File: src/rtl/xts_tweak_sequencer_pkg.sv
// Shared definitions for the XTS tweak sequencer.
//   BLOCK_W  : tweak/block width, tied to GF(2^128)
//   GF_POLY  : reduction constant for multiply-by-alpha
//   state_t  : sequencer FSM states
//   gf_dbl() : multiply a tweak by alpha (x) in GF(2^128)
package xts_tweak_sequencer_pkg;

  localparam int BLOCK_W = 128;
  localparam logic [BLOCK_W-1:0] GF_POLY = 128'h87;

  typedef enum logic [2:0] {
    ST_IDLE   = 3'd0,
    ST_KEYREQ = 3'd1,
    ST_STREAM = 3'd2,
    ST_SWAP   = 3'd3,
    ST_DONE   = 3'd4
  } state_t;

  // The tweak is treated as a plain 128-bit integer: shift left one bit and
  // fold the carried-out MSB back in with the field polynomial.
  function automatic logic [BLOCK_W-1:0] gf_dbl(input logic [BLOCK_W-1:0] t);
    return {t[BLOCK_W-2:0], 1'b0} ^ (t[BLOCK_W-1] ? GF_POLY : '0);
  endfunction

endpackage

File: src/rtl/xts_tweak_sequencer_if.sv
// Bundle of all command, AES-request and tweak-stream signals of the
// tweak sequencer.
//   master : the sequencer side (drives t0_req/t0_data, the tweak stream and
//            status busy/done/err; receives commands, AES result, tw_ready)
//   slave  : the environment side (mirror directions)
interface xts_tweak_sequencer_if
  import xts_tweak_sequencer_pkg::*;
#(
  parameter int CNT_W = 6
) ();

  // command
  logic               start;
  logic [BLOCK_W-1:0] sector_num;
  logic [CNT_W-1:0]   nblocks;
  logic               partial;
  logic               decrypt;
  logic               abort;
  // AES K2 request
  logic               t0_req;
  logic [BLOCK_W-1:0] t0_data;
  logic               t0_ack;
  logic [BLOCK_W-1:0] t0_result;
  // tweak stream
  logic               tw_valid;
  logic               tw_ready;
  logic [BLOCK_W-1:0] tw_data;
  logic [CNT_W-1:0]   tw_idx;
  logic               tw_last;
  // status
  logic               busy;
  logic               done;
  logic               err;

  modport master (
    input  start, sector_num, nblocks, partial, decrypt, abort,
    input  t0_ack, t0_result, tw_ready,
    output t0_req, t0_data, tw_valid, tw_data, tw_idx, tw_last,
    output busy, done, err
  );

  modport slave (
    output start, sector_num, nblocks, partial, decrypt, abort,
    output t0_ack, t0_result, tw_ready,
    input  t0_req, t0_data, tw_valid, tw_data, tw_idx, tw_last,
    input  busy, done, err
  );

endinterface

File: src/rtl/xts_tweak_sequencer.sv
// XTS tweak sequencer for one data unit.
// Requests T0 = E_K2(sector_num) from the AES core, then streams
// T0, dbl(T0), ... one tweak per accepted block. When decrypting a unit whose
// last block is partial, the final two tweaks are presented swapped
// (T[n-1] at index n-2, then T[n-2] at index n-1).
// Ports:
//   clk  : clock, rising edge
//   rst  : asynchronous active-high reset
//   bus  : xts_tweak_sequencer_if master modport (commands, AES handshake,
//          tweak stream, busy/done/err status)
module xts_tweak_sequencer
  import xts_tweak_sequencer_pkg::*;
#(
  parameter int CNT_W = 6
) (
  input  logic                         clk,
  input  logic                         rst,
  xts_tweak_sequencer_if.master        bus
);

  state_t             state_reg;
  logic [BLOCK_W-1:0] sector_reg;
  logic [BLOCK_W-1:0] cur_reg;      // T[idx] in STREAM; T[n-2] in SWAP
  logic [CNT_W-1:0]   idx_reg;
  logic [CNT_W-1:0]   nblk_reg;
  logic               part_reg;
  logic               dec_reg;
  logic               t0_req_reg;
  logic               tw_valid_reg;
  logic [BLOCK_W-1:0] tw_data_reg;
  logic [CNT_W-1:0]   tw_idx_reg;
  logic               tw_last_reg;
  logic               busy_reg;
  logic               done_reg;
  logic               err_reg;

  logic               swap_en;
  logic [CNT_W-1:0]   last_idx;
  logic [CNT_W-1:0]   swap_idx;
  logic [CNT_W-1:0]   idx_inc;
  logic               accept;
  logic [BLOCK_W-1:0] cur_dbl;
  logic [BLOCK_W-1:0] ack_data;
  logic [BLOCK_W-1:0] next_data;

  assign swap_en  = dec_reg & part_reg;
  assign last_idx = nblk_reg - CNT_W'(1);
  // Only meaningful when swap_en; a partial unit always has nblocks >= 2.
  assign swap_idx = nblk_reg - CNT_W'(2);
  assign idx_inc  = idx_reg + CNT_W'(1);
  assign accept   = tw_valid_reg & bus.tw_ready;
  assign cur_dbl  = gf_dbl(cur_reg);

  // Tweak presented for index 0 straight from the AES result; a two-block
  // decrypt-CTS unit swaps already at index 0.
  assign ack_data  = (swap_en && (swap_idx == '0)) ? gf_dbl(bus.t0_result) : bus.t0_result;
  // Tweak presented for idx+1; at the swap point the look-ahead T[n-1] goes out.
  assign next_data = (swap_en && (idx_inc == swap_idx)) ? gf_dbl(cur_dbl) : cur_dbl;

  always_ff @(posedge clk or posedge rst) begin
    if (rst) begin
      state_reg    <= ST_IDLE;
      sector_reg   <= '0;
      cur_reg      <= '0;
      idx_reg      <= '0;
      nblk_reg     <= '0;
      part_reg     <= 1'b0;
      dec_reg      <= 1'b0;
      t0_req_reg   <= 1'b0;
      tw_valid_reg <= 1'b0;
      tw_data_reg  <= '0;
      tw_idx_reg   <= '0;
      tw_last_reg  <= 1'b0;
      busy_reg     <= 1'b0;
      done_reg     <= 1'b0;
      err_reg      <= 1'b0;
    end else begin
      done_reg <= 1'b0;
      err_reg  <= 1'b0;
      if (bus.abort) begin
        state_reg    <= ST_IDLE;
        t0_req_reg   <= 1'b0;
        tw_valid_reg <= 1'b0;
        tw_last_reg  <= 1'b0;
        busy_reg     <= 1'b0;
      end else begin
        case (state_reg)
          ST_IDLE: begin
            if (bus.start) begin
              if (bus.nblocks == '0) begin
                // Empty unit: complete without touching the AES core.
                sector_reg <= bus.sector_num;
                nblk_reg   <= bus.nblocks;
                part_reg   <= bus.partial;
                dec_reg    <= bus.decrypt;
                done_reg   <= 1'b1;
                state_reg  <= ST_DONE;
              end else if (bus.partial && (bus.nblocks < CNT_W'(2))) begin
                // Ciphertext stealing needs a full block before the partial one.
                err_reg <= 1'b1;
              end else begin
                sector_reg <= bus.sector_num;
                nblk_reg   <= bus.nblocks;
                part_reg   <= bus.partial;
                dec_reg    <= bus.decrypt;
                t0_req_reg <= 1'b1;
                busy_reg   <= 1'b1;
                state_reg  <= ST_KEYREQ;
              end
            end
          end

          ST_KEYREQ: begin
            if (bus.t0_ack) begin
              cur_reg      <= bus.t0_result;
              idx_reg      <= '0;
              tw_data_reg  <= ack_data;
              tw_idx_reg   <= '0;
              tw_last_reg  <= (last_idx == '0);
              tw_valid_reg <= 1'b1;
              t0_req_reg   <= 1'b0;
              state_reg    <= ST_STREAM;
            end
          end

          ST_STREAM: begin
            if (accept) begin
              if (tw_last_reg) begin
                tw_valid_reg <= 1'b0;
                tw_last_reg  <= 1'b0;
                busy_reg     <= 1'b0;
                done_reg     <= 1'b1;
                state_reg    <= ST_DONE;
              end else if (swap_en && (idx_reg == swap_idx)) begin
                // cur still holds T[n-2]; it is the tweak for the final block.
                tw_data_reg <= cur_reg;
                tw_idx_reg  <= last_idx;
                tw_last_reg <= 1'b1;
                state_reg   <= ST_SWAP;
              end else begin
                cur_reg     <= cur_dbl;
                idx_reg     <= idx_inc;
                tw_data_reg <= next_data;
                tw_idx_reg  <= idx_inc;
                tw_last_reg <= (idx_inc == last_idx);
              end
            end
          end

          ST_SWAP: begin
            if (accept) begin
              tw_valid_reg <= 1'b0;
              tw_last_reg  <= 1'b0;
              busy_reg     <= 1'b0;
              done_reg     <= 1'b1;
              state_reg    <= ST_DONE;
            end
          end

          ST_DONE: begin
            state_reg <= ST_IDLE;
          end

          default: begin
            state_reg <= ST_IDLE;
          end
        endcase
      end
    end
  end

  assign bus.t0_req   = t0_req_reg;
  assign bus.t0_data  = sector_reg;
  assign bus.tw_valid = tw_valid_reg;
  assign bus.tw_data  = tw_data_reg;
  assign bus.tw_idx   = tw_idx_reg;
  assign bus.tw_last  = tw_last_reg;
  assign bus.busy     = busy_reg;
  assign bus.done     = done_reg;
  assign bus.err      = err_reg;

endmodule

File: src/flat_wrapper.sv
// flat-port wrapper written by rule: the top's interface ports become plain ports
module xts_tweak_sequencer_flat import xts_tweak_sequencer_pkg::*;
#(
  parameter int CNT_W = 6
)
  (clk, rst, bus_start, bus_sector_num, bus_nblocks, bus_partial, bus_decrypt, bus_abort, bus_t0_ack, bus_t0_result, bus_tw_ready, bus_t0_req, bus_t0_data, bus_tw_valid, bus_tw_data, bus_tw_idx, bus_tw_last, bus_busy, bus_done, bus_err);
  xts_tweak_sequencer_if #(.CNT_W(CNT_W)) bus_i ();
  input  logic clk;
  input  logic rst;
  input wire logic [$bits(bus_i.start)-1:0] bus_start;
  input wire logic [$bits(bus_i.sector_num)-1:0] bus_sector_num;
  input wire logic [$bits(bus_i.nblocks)-1:0] bus_nblocks;
  input wire logic [$bits(bus_i.partial)-1:0] bus_partial;
  input wire logic [$bits(bus_i.decrypt)-1:0] bus_decrypt;
  input wire logic [$bits(bus_i.abort)-1:0] bus_abort;
  input wire logic [$bits(bus_i.t0_ack)-1:0] bus_t0_ack;
  input wire logic [$bits(bus_i.t0_result)-1:0] bus_t0_result;
  input wire logic [$bits(bus_i.tw_ready)-1:0] bus_tw_ready;
  output wire logic [$bits(bus_i.t0_req)-1:0] bus_t0_req;
  output wire logic [$bits(bus_i.t0_data)-1:0] bus_t0_data;
  output wire logic [$bits(bus_i.tw_valid)-1:0] bus_tw_valid;
  output wire logic [$bits(bus_i.tw_data)-1:0] bus_tw_data;
  output wire logic [$bits(bus_i.tw_idx)-1:0] bus_tw_idx;
  output wire logic [$bits(bus_i.tw_last)-1:0] bus_tw_last;
  output wire logic [$bits(bus_i.busy)-1:0] bus_busy;
  output wire logic [$bits(bus_i.done)-1:0] bus_done;
  output wire logic [$bits(bus_i.err)-1:0] bus_err;
  assign bus_i.start = bus_start;
  assign bus_i.sector_num = bus_sector_num;
  assign bus_i.nblocks = bus_nblocks;
  assign bus_i.partial = bus_partial;
  assign bus_i.decrypt = bus_decrypt;
  assign bus_i.abort = bus_abort;
  assign bus_i.t0_ack = bus_t0_ack;
  assign bus_i.t0_result = bus_t0_result;
  assign bus_i.tw_ready = bus_tw_ready;
  assign bus_t0_req = bus_i.t0_req;
  assign bus_t0_data = bus_i.t0_data;
  assign bus_tw_valid = bus_i.tw_valid;
  assign bus_tw_data = bus_i.tw_data;
  assign bus_tw_idx = bus_i.tw_idx;
  assign bus_tw_last = bus_i.tw_last;
  assign bus_busy = bus_i.busy;
  assign bus_done = bus_i.done;
  assign bus_err = bus_i.err;
  xts_tweak_sequencer #(.CNT_W(CNT_W)) u_core (.clk(clk), .rst(rst), .bus(bus_i));
endmodule
File: config.mk
export PLATFORM = ihp-sg13g2
export DESIGN_NAME = xts_tweak_sequencer_flat
export DESIGN_NICKNAME = d
export VERILOG_FILES = /design/src/rtl/xts_tweak_sequencer_pkg.sv /design/src/rtl/xts_tweak_sequencer_if.sv /design/src/rtl/xts_tweak_sequencer.sv /design/src/flat_wrapper.sv
export SDC_FILE = /design/constraint.sdc
export NUM_CORES = 1
export LEC_CHECK = 0
export BUFFER_PORTS_ARGS = -buffer_cell sg13g2_buf_2
export CORE_MARGIN = 22
export CORE_UTILIZATION = 45
export CTS_BUF_LIST = sg13g2_buf_16
export DETAILED_ROUTE_END_ITERATION = 16
export PLACE_DENSITY = 0.81
export SLEW_MARGIN = 10
export SYNTH_ARGS = -nofsm -noshare
export SYNTH_HDL_FRONTEND = slang
export SYNTH_SLANG_ARGS = --single-unit
File: constraint.sdc
create_clock -name clk -period 8.9 [get_ports clk]
set_input_delay 1.335 -clock clk [delete_from_list [all_inputs] [get_ports clk]]
set_output_delay 1.335 -clock clk [all_outputs]
set_load 0.01 [all_outputs]
==> results of run 1 <==
==> report_power, final <==
part           switching (mW)  internal, mW
Sequential              0.507          3.75
Combinational            1.10         0.981
Clock                   0.555          1.06
Total                    2.16          5.79
==> stage by stage <==
step | worst slack (ns) | cell area [um^2] | utilization (%)
floorplan | 0.4119 | 42670 | -
global placement | 5.011 | 46270 | 49.11
detailed placement | 4.896 | 46270 | 49.11
CTS | 5.219 | 49230 | 52.26
global route | 4.976 | 49230 | 52.26
finish | 5.104 | 49230 | 52.26
==> area by class of cell <==
cell class / count / area [um^2]
flip-flops and latches: 413 / 20230
clock buffers: 65 / 2948
fillers: 5208 / 44980
multi-input cells: 1739 / 18660
clock inverters: 1 / 10.89
inverters: 13 / 70.76
repair buffers: 873 / 7310
==> cell families (layout without fill, tap and decap cells) <==
logic type             after synthesis  in the layout  share of synthesized area [%]
AO/OA/AOI/OAI                      789            789                          18.89
XOR/XNOR                            20             20                         0.6804
buffers and inverters              353            952                          8.875
flip-flops                         413            413                          47.42
multiplexers                       278            278                          11.82
AND/OR/NAND/NOR                    652            652                          12.32
==> critical path: stages <==
cell      delay, ns
buf_2          0.06
nand2_1        0.13
a21o_1         0.16
a221oi_1       0.48
buf_1          0.26
nand2b_1       0.20
buf_1          0.18
buf_1          0.18
buf_1          0.19
buf_1          0.17
buf_1          0.16
buf_1          0.15
buf_1          0.16
o21ai_1        0.12
==> cells in the mapped netlist, types with 10 or more instances <==
master	instances	area, um^2
dfrbpq_1	413	20230
o21ai_1	291	2640
mux2_1	278	5044
nor2_1	265	1923
a22oi_1	227	2463
nand2_1	168	1219
buf_1	150	1089
a21oi_1	136	1234
a21o_1	131	1664
and2_1	126	1143
buf_2	113	1025
buf_4	50	725.8
nor3_1	30	272.2
xnor2_1	17	246.8
buf_8	16	377.4
inv_1	13	70.76
nor4_1	13	141.5
buf_16	11	499.0
nand2b_1	10	90.72
==> routing by layer <==
metal / GRT usage, % / vias to the layer above / part of all wire (%)
Metal3: 17.26 / 520 / 47
Metal1: - / 10250 / -
Metal5: 0 / - / 0.10
Metal4: 0.1204 / 12 / 2.9
Metal2: 24.15 / 9332 / 50
==> how the worst max path moves through the flow <==
stage / startpoint / endpoint / slack, ns
after floorplan: rst / u_core.bus.busy / 0.41
after CTS: bus_tw_ready / u_core.cur_reg[114] / 5.22
final: bus_tw_ready / u_core.cur_reg[111] / 5.10
after global placement: bus_tw_ready / u_core.cur_reg[114] / 5.01
after detailed placement: bus_tw_ready / u_core.cur_reg[114] / 4.90
after global routing: bus_tw_ready / u_core.cur_reg[111] / 4.98
==> flow_summary.json, run 1 <==
{
  "synth_nets": 2775,
  "drive_above_1_share_pct": 19.59,
  "io_buffer_count": 537,
  "min_to": "u_core.bus.tw_data[79]",
  "synth_area_mm2": 0.04267,
  "fin_hold_ws_ns": 0.2868,
  "cts_tree": "built",
  "wl_metal4_mm": 2.917,
  "dieArea_mm2": 0.1239,
  "power_density_mw_per_mm2": 161.6,
  "p_leak_nw": 3138,
  "vdd_drop_max_v": 0.003528,
  "critPathKind": "in -> reg",
  "crit_arrival_ns": 3.95,
  "post_drt_wl_per_cell_um": 32.67,
  "rows": 81,
  "slew_headroom_pct": 66.64,
  "avgSynthCellArea_um2": 17.04,
  "final_cell_mix": "buf_2, dfrbpq_1, buf_1",
  "drt-total-wl_mm": 101.4,
  "hold_path_depth": 2,
  "post-place-cells": 3038,
  "drt-metal2-wl_mm": 51.10,
  "worst_slew_pin_slew_ns": 0.8366,
  "via_count": 20110,
  "setup_viol": 0,
  "numCtsBuffers": 61,
  "hp-start": "u_core.bus.tw_data[79]",
  "track_usage_pct": 10.22,
  "cts_setup_buffers": 0,
  "crit_fanout": 8,
  "drt_iter0_markers": 1397,
  "clock_latency_ns": 0.29,
  "die_w_um": 352.0,
  "via_per_inst": 6.480,
  "rsz0062_at_grt": "no",
  "crit_required_ns": 9.05,
  "r2r_slack_ns": 5.78,
  "n_antenna_cell": 0,
  "cts-resized-gates": 0,
  "gp_congestion": 0.5697,
  "drc_errors": 0,
  "status": "complete, no violations",
  "die_h_um": 352.0,
  "drv_fanout": 0,
  "fin_tns_setup_ns": 0,
  "metal3_length_mm": 47.30,
  "grt_pass1_vias": 20580,
  "stdcell_count": 3104,
  "final_net_count": 3371,
  "grt_pass1_wl_mm": 149.6,
  "synth_seq_area_share_pct": 47.42,
  "cts_sinks": 413,
  "dp.final_hpwl_mm": 81.09,
  "ant_nets": 0,
  "syn_to_final_growth_pct": 15.36,
  "hold_viol_final": 0,
  "initial_utilization_pct": 45.30,
  "grt_max_degree": 9,
  "synth_flop_cell": "dfrbpq_1",
  "finalClockSkew_ns": 0.007095,
  "min_path_type": "reg -> reg",
  "cts-root-buf": "buf_16",
  "ys_seq_elements": 413,
  "final_common_cell": "buf_2",
  "fmax_ghz": 0.2634,
  "ys_types": 31,
  "finalCritPeriodShare_pct": 42.65,
  "n_tap_cell": 0,
  "antenna_found_initial": 0,
  "setup.worst_path.start_class": "input pin",
  "clock_path_buffers": 3,
  "endpoint_kind": "flop",
  "p_total_mw": 7.955,
  "grt_overflow": 0,
  "reg2reg_to": "u_core.bus.tw_data[110]",
  "maxCapViolations": 0,
  "core_mm2": 0.09421,
  "htree_levels": 3,
  "slew_violations": 0,
  "period_needed_ns": 3.796,
  "synth_cells": 2505,
  "yosysWarnings": 1,
  "cts-hold-fix-buffers": 0,
  "drtPass1Iterations": 5,
  "path_clk_slew_ns": 0.02,
  "worst-r2r-cell-count": 13,
  "timing.rr.start": "u_core.idx_reg[1]",
  "io_pins": 538
}
Power figures use the tool's default switching activity.
==> inputs of run 2 (changes only) <==
--- a/config.mk
+++ b/config.mk
@@ -5,6 +5,7 @@
 export SDC_FILE = /design/constraint.sdc
 export NUM_CORES = 1
 export LEC_CHECK = 0
+export ABC_AREA = 1
 export BUFFER_PORTS_ARGS = -buffer_cell sg13g2_buf_2
 export CORE_MARGIN = 22
 export CORE_UTILIZATION = 45
==> constraint.sdc (replaced) <==
create_clock -name clk -period 3.1 [get_ports clk]
set_input_delay 0.465 -clock clk [delete_from_list [all_inputs] [get_ports clk]]
set_output_delay 0.465 -clock clk [all_outputs]
set_load 0.01 [all_outputs]
==> run 2 against run 1 <==
Against the previous run: hold slack better by 0.0028 ns; sequential share of layout area shrank 1.1 points; critical path depth down 2; synthesized cell count grew 15%; final area is 2.7% higher; sequential cell count did not move; die area grew 1.0%; setup slack worse by 4.3 ns; routed wire length increased by 13%; non-clock buffer count up 21.
==> flow_summary.json, run 2 <==
{
  "clock_latency_ns": 0.30,
  "track_usage_pct": 11.50,
  "multiInputGateArea_mm2": 0.01877,
  "final_util_pct": 53.36,
  "rsz0062_at_grt": "no",
  "crit_fanout": 8,
  "drt-metal2-wl_mm": 52.79,
  "critPathKind": "reg -> reg",
  "synth_area_leaders": "dfrbpq_1, nand2_1, o21ai_1, mux2_1, nor2_1",
  "crit_required_ns": 3.27,
  "setup_viol": 0,
  "ys_seq_elements": 413,
  "critPathLaunch": "u_core.state_reg[1]",
  "cts_setup_buffers": 0,
  "endpoint_kind": "flop",
  "finalClockSkew_ns": 0.01260,
  "worst-r2r-cell-count": 12,
  "cellInternalPower_mw": 16.61,
  "cts-root-buf": "buf_16",
  "post_drt_wl_per_cell_um": 31.46,
  "setup.worst_path.start_class": "flop",
  "fin_ws_ns": 0.7937,
  "grt_pass1_vias": 22630,
  "fin_tns_setup_ns": 0,
  "grt_max_degree": 9,
  "p_total_mw": 23.27,
  "drive_above_1_share_pct": 20.08,
  "netlist.area_leader.share_pct": 46.85,
  "drtPass1Iterations": 5,
  "status": "complete, no violations",
  "cts_tree": "built",
  "stdcell_count": 3631,
  "fillCellCount": 5188,
  "finalCritPeriodShare_pct": 74.40,
  "drv_fanout": 0,
  "io_pins": 538,
  "ant_nets": 0,
  "synth_seq_area_share_pct": 46.85,
  "cts-resized-gates": 0,
  "p_leak_nw": 3121,
  "hold_viol_final": 0,
  "grt_overflow": 0,
  "dieArea_mm2": 0.1252,
  "dp.final_hpwl_mm": 91.58,
  "die_h_um": 353.8,
  "gp_congestion": 0.6800,
  "antenna_found_initial": 0,
  "drt-total-wl_mm": 114.2,
  "vdd_drop_max_v": 0.02781,
  "synthTopCellsByCount": "nand2_1, dfrbpq_1, o21ai_1, nor2_1, inv_1",
  "switching_share_pct": 28.59,
  "final_common_cell": "nand2_1",
  "synth_flop_cell": "dfrbpq_1",
  "clockPowerShare_pct": 20.2,
  "cts-hold-fix-buffers": 0,
  "die_w_um": 353.8,
  "synth_top_cell_by_area": "dfrbpq_1",
  "wl_metal4_mm": 4.004,
  "drt_iter0_markers": 1180,
  "yosysMostFrequentCell": "nand2_1",
  "initial_utilization_pct": 45.55,
  "hp-start": "u_core.bus.tw_data[26]",
  "via_per_inst": 6.147,
  "drc_errors": 0,
  "clock_path_buffers": 3,
  "cts_sinks": 413,
  "period_needed_ns": 2.306,
  "power_density_mw_per_mm2": 460.1,
  "htree_levels": 3,
  "min_path_type": "reg -> reg",
  "slowest_stage": "nand2_1",
  "maxCapViolations": 0,
  "n_tap_cell": 0,
  "path_cells": "inv_1 > nor3_2 > nand3_1 > o21ai_1 > nand2_1 > buf_2 > buf_1 > buf_1 > buf_1 > nor3_1 > nand2_1 > nand2_1",
  "regArea_mm2": 0.02023,
  "synth_nets": 3147,
  "numCtsBuffers": 61,
  "p_comb_share_pct": 29.1,
  "slew_violations": 0,
  "final_cell_mix": "nand2_1, buf_2, dfrbpq_1",
  "syn_to_final_growth_pct": 17.13,
  "crit_arrival_ns": 2.48,
  "cp_slowest_stage_delay_ns": 0.28,
  "ys_types": 29,
  "final_net_count": 3898,
  "yosysWarnings": 1,
  "worst_slew_pin_slew_ns": 0.2983,
  "rows": 81,
  "metal3_length_mm": 57.36,
  "core_mm2": 0.09479,
  "seq_power_share_pct": 50.7,
  "n_antenna_cell": 0,
  "path_clk_slew_ns": 0.02,
  "slew_headroom_pct": 88.10,
  "via_count": 22320,
  "avgSynthCellArea_um2": 15.01,
  "timing.rr.start": "u_core.state_reg[1]",
  "grt_pass1_wl_mm": 168.1,
  "synth_cells": 2877,
  "synth_area_mm2": 0.04318,
  "dp_slack_ns": 0.7862,
  "fmax_ghz": 0.4336,
  "post-place-cells": 3565,
  "io_buffer_count": 537,
  "hold_path_depth": 2,
  "p_switching_mw": 6.653
}
-- run 2: cell count changes after synthesis, moves of 95 or more --
cell      previous run  this run
a21o_1             131         8
a22oi_1            227        11
and2_1             126         1
inv_1               13       189
mux2_1             278       134
nand2_1            168       592
nand2_2              0        95
nand2b_1            10       110
nand3_1              9       142
o21ai_1            291       401
-- run 2: power by group through the flow --
| stage | Combinational [mW] | Sequential [mW] | Clock (mW) |
|---|---|---|---|
| CTS | 6.75 | 11.8 | 4.70 |
| global route | 7.45 | 12.0 | 4.89 |
| detailed placement | 6.71 | 11.8 | 0 |
| global placement | 6.55 | 11.8 | 0 |
| finish | 6.78 | 11.8 | 4.69 |
| floorplan | 4.13 | 11.8 | 0 |
-- run 2: critical path: cells and delay by family (launching register included) --
family	cells	cell delay, ns
simple gates	6	1.07
buf+inv	5	0.79
compound gates	1	0.11
flops	1	0.20
-- run 2: logic make-up (layout without fill, tap and decap cells) --
| logic type | count (synthesis) | count (layout) | share of synthesized area, % |
|---|---|---|---|
| AO/OA/AOI/OAI | 578 | 578 | 12.27 |
| multiplexers | 134 | 134 | 5.630 |
| AND/OR/NAND/NOR | 1334 | 1334 | 24.93 |
| flip-flops | 413 | 413 | 46.85 |
| buffers and inverters | 399 | 1153 | 9.677 |
| XOR/XNOR | 19 | 19 | 0.6387 |
-- run 2: per-stage QoR --
stage	hold WS, ns	cell area (um^2)
finish	0.2896	50580
global route	0.2904	50580
CTS	0.2923	50580
detailed placement	0.2829	47620
global placement	0.2811	47620
floorplan	0.2767	43190
-- run 2: layout make-up --
cell class / instances / area share, %
Timing Repair Buffer: 894 / 14.89
Inverter: 193 / 2.145
Sequential cell: 413 / 40.00
Clock buffer: 65 / 5.829
Clock inverter: 1 / 0.02152
Multi-Input combinational cell: 2065 / 37.11
-- run 2: metal layers --
| layer | share of wire (%) | global-route usage [%] | vias to the layer above |
|---|---|---|---|
| Metal3 | 50 | 20.71 | 695 |
| Metal4 | 3.5 | 0.07724 | 8 |
| Metal1 | - | - | 11230 |
| Metal5 | 0.061 | 0 | - |
| Metal2 | 46 | 25.64 | 10390 |
-- run 2: worst paths after layout --
check / slack, ns / endpoint
setup / recovery: 0.79 / u_core.bus.tw_data[118]
hold / removal: 0.29 / u_core.bus.tw_data[26]
setup reg to reg: 0.79 / u_core.bus.tw_data[118]
hold reg to reg: 0.29 / u_core.bus.tw_data[26]
max in group asynchronous: 1.63 / u_core.state_reg[2]
min in group asynchronous: 0.44 / u_core.cur_reg[59]
==> inputs of run 3 (changes only) <==
--- a/config.mk
+++ b/config.mk
@@ -5,7 +5,7 @@
 export SDC_FILE = /design/constraint.sdc
 export NUM_CORES = 1
 export LEC_CHECK = 0
-export ABC_AREA = 1
+export ABC_AREA = 0
 export BUFFER_PORTS_ARGS = -buffer_cell sg13g2_buf_2
 export CORE_MARGIN = 22
 export CORE_UTILIZATION = 45
==> constraint.sdc (replaced) <==
create_clock -name clk -period 2 [get_ports clk]
set_input_delay 0.3 -clock clk [delete_from_list [all_inputs] [get_ports clk]]
set_output_delay 0.3 -clock clk [all_outputs]
set_load 0.01 [all_outputs]
==> run 3 against run 2 <==
Against the previous run: non-clock buffer count grew 70; final area rose by 0.27%; first-iteration DRC count is 12% higher; critical path depth rose by 1; clock-buffer cell count unchanged; combinational power grew 42%; routed wire length shrank 9.4%; power grew 54%.
==> flow_summary.json, run 3 (same netlist as run 1, synthesis figures left out) <==
{
  "post_drt_wl_per_cell_um": 32.40,
  "final_cell_mix": "buf_2, dfrbpq_1, buf_1",
  "period_needed_ns": 1.890,
  "core_mm2": 0.09421,
  "drc_errors": 0,
  "setup_viol": 0,
  "slew_violations": 0,
  "clock_path_buffers": 3,
  "path_clk_slew_ns": 0.03,
  "die_h_um": 352.0,
  "worst-r2r-cell-count": 13,
  "min_path_type": "in -> reg",
  "power_density_mw_per_mm2": 705.9,
  "io_pins": 538,
  "hold_path_depth": 2,
  "endpoint_kind": "flop",
  "numCtsBuffers": 61,
  "drtPass1Iterations": 5,
  "maxCapViolations": 0,
  "cts_tree": "built",
  "rows": 81,
  "min_to": "u_core.bus.err",
  "crit_fanout": 8,
  "grt_max_degree": 9,
  "r2r_slack_ns": 0.11,
  "dp.final_hpwl_mm": 83.26,
  "crit_arrival_ns": 2.04,
  "clock_latency_ns": 0.29,
  "drt-total-wl_mm": 103.5,
  "ant_nets": 0,
  "grt_pass1_vias": 20800,
  "finish.instance_area_mm2": 0.05072,
  "via_per_inst": 6.440,
  "drive_above_1_share_pct": 23.10,
  "timing.rr.start": "u_core.idx_reg[4]",
  "vdd_drop_max_v": 0.02036,
  "drt_iter0_markers": 1327,
  "p_total_mw": 35.80,
  "via_count": 20580,
  "p_comb_share_pct": 26.9,
  "crit_required_ns": 2.15,
  "final_common_cell": "buf_2",
  "htree_levels": 3,
  "finalClockSkew_ns": 0.009304,
  "p_switching_mw": 9.765,
  "worst_slew_pin_slew_ns": 0.2845,
  "cts-hold-fix-buffers": 0,
  "critPathKind": "reg -> reg",
  "rsz0062_at_grt": "yes",
  "initial_utilization_pct": 45.30,
  "drv_fanout": 0,
  "n_antenna_cell": 0,
  "dieArea_mm2": 0.1239,
  "p_leak_nw": 3079,
  "cts_sinks": 413,
  "switching_share_pct": 27.28,
  "final_util_pct": 53.84,
  "antenna_found_initial": 0,
  "placed_area_mm2": 0.04760,
  "fmax_ghz": 0.5290,
  "grt_pass1_wl_mm": 151.1,
  "clockPowerShare_pct": 20.2,
  "setup.worst_path.start_class": "flop",
  "finalCritPeriodShare_pct": 94.52,
  "hp-start": "bus_start",
  "die_w_um": 352.0,
  "grt_overflow": 0,
  "hold_viol_final": 0,
  "cellInternalPower_mw": 26.03,
  "cts-root-buf": "buf_16",
  "track_usage_pct": 10.41,
  "gp_congestion": 0.5657,
  "dp_slack_ns": -0.01963,
  "reg2reg_to": "u_core.bus.tw_data[120]",
  "syn_to_final_growth_pct": 18.84,
  "n_tap_cell": 0,
  "fin_hold_ws_ns": 0.1796,
  "slew_headroom_pct": 88.65,
  "io_buffer_count": 537,
  "fin_ws_ns": 0.1096,
  "final_net_count": 3462,
  "status": "complete, no violations",
  "seq_power_share_pct": 53.0
}
[run 3: changes by cell type in the layout (fill, tap and decap cells not counted), moves of 88 or more]
cell and change:
a21o_1 +123, a22oi_1 +216, and2_1 +125, inv_1 -178
mux2_1 +144, nand2_1 -424, nand2_2 -95, nand2b_1 -101
nand3_1 -133, nor3_1 -88, o21ai_1 -110
[run 3: layout make-up]
type / count / area (um^2)
clock buffer: 65 / 2948
multi-input combinational: 1739 / 18690
clock inverter: 1 / 10.89
timing repair buffer: 964 / 8740
sequential: 413 / 20240
inverter: 13 / 87.09
fill: 5133 / 43490
[run 3: repair_timing]
| item | in CTS | in global routing |
|---|---|---|
| resized for setup | 0 | 19 |
| setup endpoints to repair | 8 | 172 |
| pin swaps | 3 | 7 |
| setup buffers | 2 | 10 |
[run 3: worst max-delay path by stage]
stage | start | slack, ns | endpoint | cells past startpoint
floorplan | u_core.idx_reg[3] | 0.45 | u_core.bus.tw_data[90] | 12
global placement | u_core.idx_reg[4] | 0.14 | u_core.bus.tw_data[51] | 10
detailed placement | u_core.nblk_reg[4] | -0.02 | u_core.bus.tw_data[51] | 11
CTS | u_core.idx_reg[2] | -0.0007 | u_core.bus.tw_data[51] | 11
global route | u_core.idx_reg[1] | -0.03 | u_core.bus.tw_data[51] | 11
finish | u_core.idx_reg[4] | 0.11 | u_core.bus.tw_data[120] | 13
[run 3: power by group through the flow]
stage / logic (mW) / registers (mW) / clock network (mW)
detailed placement: 9.48 / 19.0 / 0
global route: 10.5 / 19.3 / 7.56
floorplan: 6.43 / 18.1 / 0
CTS: 9.56 / 18.9 / 7.26
global placement: 9.28 / 18.9 / 0
finish: 9.61 / 19.0 / 7.23
[run 3: worst max-delay path: stages (launching register included)]
cell,delay [ns]
dfrbpq_2,0.21
xor2_1,0.14
buf_1,0.11
nor4_2,0.13
nor4_2,0.10
buf_2,0.10
nor4_2,0.13
buf_2,0.14
buf_8,0.11
buf_8,0.09
buf_1,0.18
a22oi_1,0.13
a21o_1,0.14
o21ai_1,0.04
[run 3: per-layer routing]
| layer | vias to the layer above | track usage (%) | wire length [um] |
|---|---|---|---|
| Metal1 | 10460 | - | - |
| Metal2 | 9510 | 24.46 | 51790 |
| Metal3 | 591 | 17.72 | 48430 |
| Metal4 | 10 | 0.09975 | 3274 |
| Metal5 | - | 0 | 28 |
[run 3: per-stage QoR]
stage / setup TNS [ns] / instances
4_1_cts: -0.0006792 / 3185
6_report: 0 / 3195
3_5_place_dp: -0.05566 / 3117
5_1_grt: -0.2493 / 3195
2_1_floorplan: 0 / 2505
3_3_place_gp: 0 / 3116
